<file path="config.mk">
export PLATFORM = asap7
export DESIGN_NAME = pp_matrix_loader
export DESIGN_NICKNAME = d
export VERILOG_FILES = /design/src/rtl/pp_matrix_loader.sv
export SDC_FILE = /design/constraint.sdc
export NUM_CORES = 2
export LEC_CHECK = 0
export ABC_AREA = 1
export BUFFER_PORTS_ARGS = -buffer_cell BUFx2_ASAP7_75t_R
export CELL_PAD_IN_SITES_DETAIL_PLACEMENT = 1
export CELL_PAD_IN_SITES_GLOBAL_PLACEMENT = 1
export CORE_ASPECT_RATIO = 1.5
export CORE_MARGIN = 1
export CORE_UTILIZATION = 40
export CORNER = WC
export CTS_CLUSTER_SIZE = 12
export DETAILED_ROUTE_END_ITERATION = 8
export PLACE_DENSITY_LB_ADDON = 0.1
export SYNTH_ARGS = -nofsm -noshare
export SYNTH_HDL_FRONTEND = slang
export SYNTH_SLANG_ARGS = --single-unit
</file>
<file path="constraint.sdc">
# times in ps, capacitances in fF
create_clock -name clk -period 23800 [get_ports clk]
set_input_delay 4760 -clock clk [delete_from_list [all_inputs] [get_ports clk]]
set_output_delay 4760 -clock clk [all_outputs]
set_load 5 [all_outputs]
</file>
<file path="src/rtl/pp_matrix_loader.sv">
// Serial loader for the triangular partial-product matrix of an N x N multiplier.
// Beats shift one bit into each column; FRAME mode captures every N beats, STREAM exposes live bits.
module pp_matrix_loader #(
   parameter int N = 25
) (
   input  logic               clk,
   input  logic               rst,
   input  logic               mode,
   input  logic               in_valid,
   output logic               in_ready,
   input  logic [2*N-2:0]     in_bits,
   output logic               out_valid,
   input  logic               out_ready,
   output logic [N*N-1:0]     out_mat
);

   localparam int C     = 2*N-1;
   localparam int TOT   = N*N;
   localparam int CNT_W = (N > 1) ? $clog2(N) : 1;
   localparam logic [CNT_W-1:0] CNT_LAST = CNT_W'(N-1);

   function automatic int col_h(input int c);
      return (c + 1 < 2*N-1-c) ? c + 1 : 2*N-1-c;
   endfunction

   function automatic int col_off(input int c);
      if (c < N) return c*(c+1)/2;
      return N*N - (2*N-1-c)*(2*N-c)/2;
   endfunction

   logic [TOT-1:0]   sr_q;
   wire  [TOT-1:0]   sr_d;
   logic [TOT-1:0]   hold_q, hold_d;
   logic [CNT_W-1:0] cnt_q, cnt_d;
   logic             vld_q, vld_d;
   logic             filled_q, filled_d;
   logic             mode_q;
   logic             acc, chg, last, wrap;

   assign last     = (cnt_q == CNT_LAST);
   assign chg      = (mode != mode_q);
   assign in_ready = ~rst & (mode_q | ~last | ~vld_q | out_ready);
   assign acc      = in_valid & in_ready;
   // A beat landing in the mode-change cycle is shifted in but never completes a frame.
   assign wrap     = acc & last & ~chg;

   for (genvar c = 0; c < C; c++) begin : g_col
      localparam int H = col_h(c);
      localparam int O = col_off(c);
      if (H == 1) begin : g_one
         assign sr_d[O] = acc ? in_bits[c] : sr_q[O];
      end else begin : g_sh
         assign sr_d[O +: H] = acc ? {sr_q[O +: H-1], in_bits[c]} : sr_q[O +: H];
      end
   end

   always_comb begin
      cnt_d    = cnt_q;
      vld_d    = vld_q;
      filled_d = filled_q;
      hold_d   = hold_q;
      if (chg) begin
         cnt_d    = '0;
         vld_d    = 1'b0;
         filled_d = 1'b0;
      end else begin
         if (acc) cnt_d = last ? '0 : cnt_q + 1'b1;
         if (mode_q) begin
            if (wrap) filled_d = 1'b1;
         end else if (wrap) begin
            hold_d = sr_d;
            vld_d  = 1'b1;
         end else if (vld_q & out_ready) begin
            vld_d = 1'b0;
         end
      end
   end

   always_ff @(posedge clk or posedge rst) begin
      if (rst) begin
         sr_q     <= '0;
         hold_q   <= '0;
         cnt_q    <= '0;
         vld_q    <= 1'b0;
         filled_q <= 1'b0;
         mode_q   <= 1'b0;
      end else begin
         sr_q     <= sr_d;
         hold_q   <= hold_d;
         cnt_q    <= cnt_d;
         vld_q    <= vld_d;
         filled_q <= filled_d;
         mode_q   <= mode;
      end
   end

   assign out_valid = mode_q ? filled_q : vld_q;
   assign out_mat   = mode_q ? sr_q : hold_q;

endmodule

</file>
# --- Word level (Yosys, flattened, before mapping) ---
# Cells that the tools add are included.
totals:
  in_bits: 54
  ff_bits: 1258
  word_cells: 91
op_classes:
  n_bitwise: 13
  reduce_logical: 7
  addsub: 1
  n_eq_ne: 3
  mux: 61
ops:
  columns: ["op", "count"]
  rows:
  - ["$mux 625", 1]
  - ["$mux 24", 2]
  - ["$mux 23", 2]
  - ["$mux 22", 2]
  - ["$mux 21", 2]
  - ["$mux 20", 2]
  - ["$mux 19", 2]
  - ["$mux 18", 2]
  - ["$mux 17", 2]
  - ["$mux 16", 2]
  - ["$mux 15", 2]
  - ["$mux 14", 2]
  - ["$mux 13", 2]
  - ["$mux 25", 1]
  - ["$mux 5", 5]
  - ["$mux 12", 2]
  - ["$mux 11", 2]
  - ["$mux 10", 2]
  - ["$mux 9", 2]
  - ["$mux 8", 2]
  - ["$mux 7", 2]
  - ["$mux 6", 2]
  - ["$mux 1", 10]
  - ["$mux 4", 2]
  - ["other kinds (13)", 28]

# --- Logic depth before layout (Yosys ltp) ---
depth:
  word_depth: 12
  depth_mapped: 14
  mapped_depth_nobuf: 9

# --- Worst setup path before layout ---
# OpenSTA, ideal clock, no wires.
synth_timing:
  path_type: "input to register"
  start: "input rst"
  end: "register hold_q[48]"
  path_stages: 8
  path_slack_ps: 11543.5
  setup_ps: 37.4
  arrival_time_ps: 12219.1
  path_cell_list: "INVx1 -> AND4x1 -> BUFx3 -> BUFx3 -> BUFx3 -> BUFx2 -> AOI21x1 -> AOI21x1"
synth_via:
  elab_chain_len: 6
  elab_cells_between_ends: 7
synth_lines:
  columns: ["item", "line", "source"]
  rows:
  - ["from (decl)", "7", "input logic rst,"]
  - ["$not 1->1 *", "42", "assign in_ready = ~rst & (mode_q | ~last | ~vld_q | out_ready);"]
  - ["$and 1x1->1 *", "42", null]
  - ["$and 1x1->1 *", "43", "assign acc = in_valid & in_ready;"]
  - ["$and 1x1->1 (2 in series)", "45", "assign wrap = acc & last & ~chg;"]
  - ["$reduce_and 3->1 (no source line)", null, null]
  - ["to (signal assigned)", "89", "hold_q <= hold_d;"]
  - ["to (decl)", "33", "logic [TOT-1:0] hold_q, hold_d;"]
# Mark *: on every way between the ends. The rest lies on a longest branch, timed or not.
# A chain may end at the register's enable or synchronous reset.

==> summary.txt <==
Yosys
  • Cell taking the most area after synthesis: DFFASRHQNx1
  • Synth Flop Type: DFFASRHQNx1
  • Avg Inst Size Synth: 0.1378 sq um
  • Distinct cells, synth: 24
  • Synth area leaders: DFFASRHQNx1 46%, AOI21x1 14%, NAND3x1 9.7%, INVx1 8.1%, OAI21x1 7.1%
  • Synth Warn #: 1
  • Fraction of registers with async set/reset: 100.0%
  • Synth top area share: 45.88%
  • Mapped Area: 1039 sq um
  • Sequential-to-total area share from yosys stat: 45.88%
  • Flops & latches, synth: 1258
  • Cells after Synth: 7545
  • Cell with the most instances after synthesis: INVx1
  • Synth cell count leaders: 1935 x INVx1, 1258 x DFFASRHQNx1, 1255 x AOI21x1, 630 x NOR2x1, 630 x OAI21x1

Routing
  • DRC Markers: 0
  • Routed length on M2: 10070 um
  • M3 routed WL: 12620 um
  • Routed length on M4: 2395 um
  • DR vias/cell: 7.174
  • DR vias: 70030
  • Detail Route Antenna Nets: 0
  • Drt first pass iters: 4
  • DRT Wirelength: 25520 um
  • DR iter-0 viols: 1146
  • Avg WL per Cell: 2.615 um

Floorplan
  • Core ar.: 2582 sq um
  • Die X: 43.62 um
  • Die height: 64.43 um
  • Initial Util: 40.26%
  • Number of I/O pins: 681
  • Die ar.: 2811 sq um
  • Core Rows: 230

Critical path
  • CP Launch Point: out_ready
  • Critical path type: in2out
  • Worst Reg2Reg Path Length in Cells: 11
  • Critical Path Fanout Max: 25
  • Crit path cell chain: BUFx2 > INVx1 > NAND2x1 > INVx1 > AOI21x1 > BUFx5 > BUFx2
  • CP arrival: 5025 ps
  • Slowest-stage cell, CP: BUFx5
  • CP startpoint kind: input port
  • Reg2reg setup slack: 22649 ps
  • Crit path to: in_ready
  • Worst reg2reg startpoint: cnt_q[1]
  • Crit path largest cell delay: 75 ps
  • Critical Path End Type: output port
  • RR Endpoint: hold_q[229]
  • Critical Path RT: 19040 ps

GRT
  • Number of global-route vias before repair: 66910
  • Largest net degree at the start of global routing: 106
  • Global-route wire length before repair: 38710 um
  • M3 GRT Util: 21.94%
  • Total track usage: 10.71%
  • M4 Track Usage GR: 3.442%
  • Most Crowded Layer GR: M2
  • Total gr overflow: 0
  • M2 Usage GRT: 25.68%

Timing
  • FMAX: 102.2 MHz
  • Final setup TNS: 0 ps
  • RSZ-0062 raised after global routing: false
  • Pins Over Slew Limit: 0
  • Tcrit/Tclk final: 41.12%
  • Worst Tran Pin Value: 310.8 ps
  • Worst hold slack: 89.72 ps
  • Final worst path period need: 9785 ps
  • Skew final: 20.61 ps
  • # setup viols final: 0
  • Relative slew slack: 2.869%
  • Final Hold Fails: 0

Clock network
  • Cts bufs inserted: 114
  • Max clock buf depth: 3
  • Post-CTS setup buffer count: 0
  • Worst-path clk slew: 17 ps
  • CTS Hold Bufs: 0
  • Post-CTS Resized: 0
  • CTS tree: built
  • TritonCTS Sinks: 1258
  • Root Buffer: BUFx16f
  • Worst-Skew Late Latency: 149 ps
  • H-tree depth: 3

Pwr
  • Tot Pwr: 0.0001502 W
  • Worst VDD drop: 0.08414 mV
  • Power density cells: 126.9 nW/um^2
  • Leak: 10780 nW

Place
  • DP Area: 1131 sq um
  • Detailed Place HPWL: 16630 um
  • Count of input and output buffers: 680
  • Gpl congestion: 0.5534

Min path
  • Worst Hold Class: reg2reg
  • Critical hold path startpoint: cnt_q[3]

Finish
  • Share of layout cells above drive strength 1: 10.38%
  • Antenna cells: 0
  • Area growth from synthesis to layout: 13.89%
  • Final Core Density: 45.85%
  • # nets final: 9233
  • Cell area after layout: 1184 sq um

Flow run
  • Max-cap viol count: 0

Status
  • Status: finished, final reports clean
[cell usage in the layout, fill, tap and decap left out, types with 2 or more instances in the layout]
cell / Yosys / routed
DFFASRHQNx1: 1258 / 1258
CKINVDCx12: 0 / 2
NOR2x1: 630 / 629
NAND3x1: 627 / 627
BUFx2: 463 / 692
BUFx5: 0 / 78
OR2x2: 2 / 2
BUFx6f: 4 / 19
OA21x2: 2 / 2
TIEHIx1: 1 / 1258
NAND2x1: 9 / 9
BUFx3: 62 / 28
BUFx8: 0 / 2
OR3x1: 3 / 3
BUFx24: 0 / 116
OAI21x1: 630 / 630
AOI21x1: 1255 / 1255
INVx1: 1935 / 1934
AO21x1: 628 / 628
[routing by layer]
| layer | part of all wire (%) | vias up |
|---|---|---|
| M7 | 0 | - |
| M6 | 0 | 0 |
| M5 | 1.7 | 0 |
| M4 | 9.4 | 419 |
| M3 | 49 | 2912 |
| M2 | 39 | 41400 |
| M1 | - | 25300 |
[state kept, by name (all words and copies together) (netlist names)]
signal	count
cnt_q	5
vld_q	1
mode_q	1
sr_q	625
filled_q	1
hold_q	625
[metrics by stage]
step,cells,setup WS (ps)
after floorplan,8802,11544
after global placement,9639,14006
after detailed placement,9639,14017
after CTS,9761,14017
after global routing,9761,14007
final,9761,14015
[layout make-up]
cell class | count | area [sq um]
tap | 576 | 16.80
tie | 1258 | 55.02
sequential | 1258 | 476.9
multi-input combinational | 3792 | 432.7
timing repair buffer | 818 | 64.94
inverter | 1937 | 84.94
clock buffer | 118 | 51.23
fill | 16520 | 1398
clock inverter | 4 | 1.341
[where the power goes]
| part | internal, W | switching, W |
|---|---|---|
| clock network | 0.0000389 | 0.0000190 |
| logic | 0.0000107 | 0.0000232 |
| registers | 0.0000422 | 0.00000555 |
[worst min-delay path by stage]
stage	end	depth (start not counted)	slack [ps]
2_1_floorplan	filled_q	1	81
5_1_grt	filled_q	1	93
6_report	cnt_q[3]	1	90
4_1_cts	cnt_q[4]	1	90
3_5_place_dp	cnt_q[4]	1	88
3_3_place_gp	filled_q	1	86
[critical path, delay by kind of cell]
family	cells	cell delay, ps
AOI/OAI and AO/OA	1	19
and+or+nand+nor	1	31
buffers and inverters	5	206
[kinds of logic (layout without fill, tap and decap cells)]
group,after synthesis,in the layout,synth area share [%]
AO/OA/AOI/OAI,2515,2515,26.46
flip-flops,1258,1258,45.88
AND/OR/NAND/NOR,1276,1276,15.14
other,1,1258,0.004208
XOR/XNOR,1,1,0.01543
buffers and inverters,2494,2877,12.50
Power figures use the tool's default switching activity.
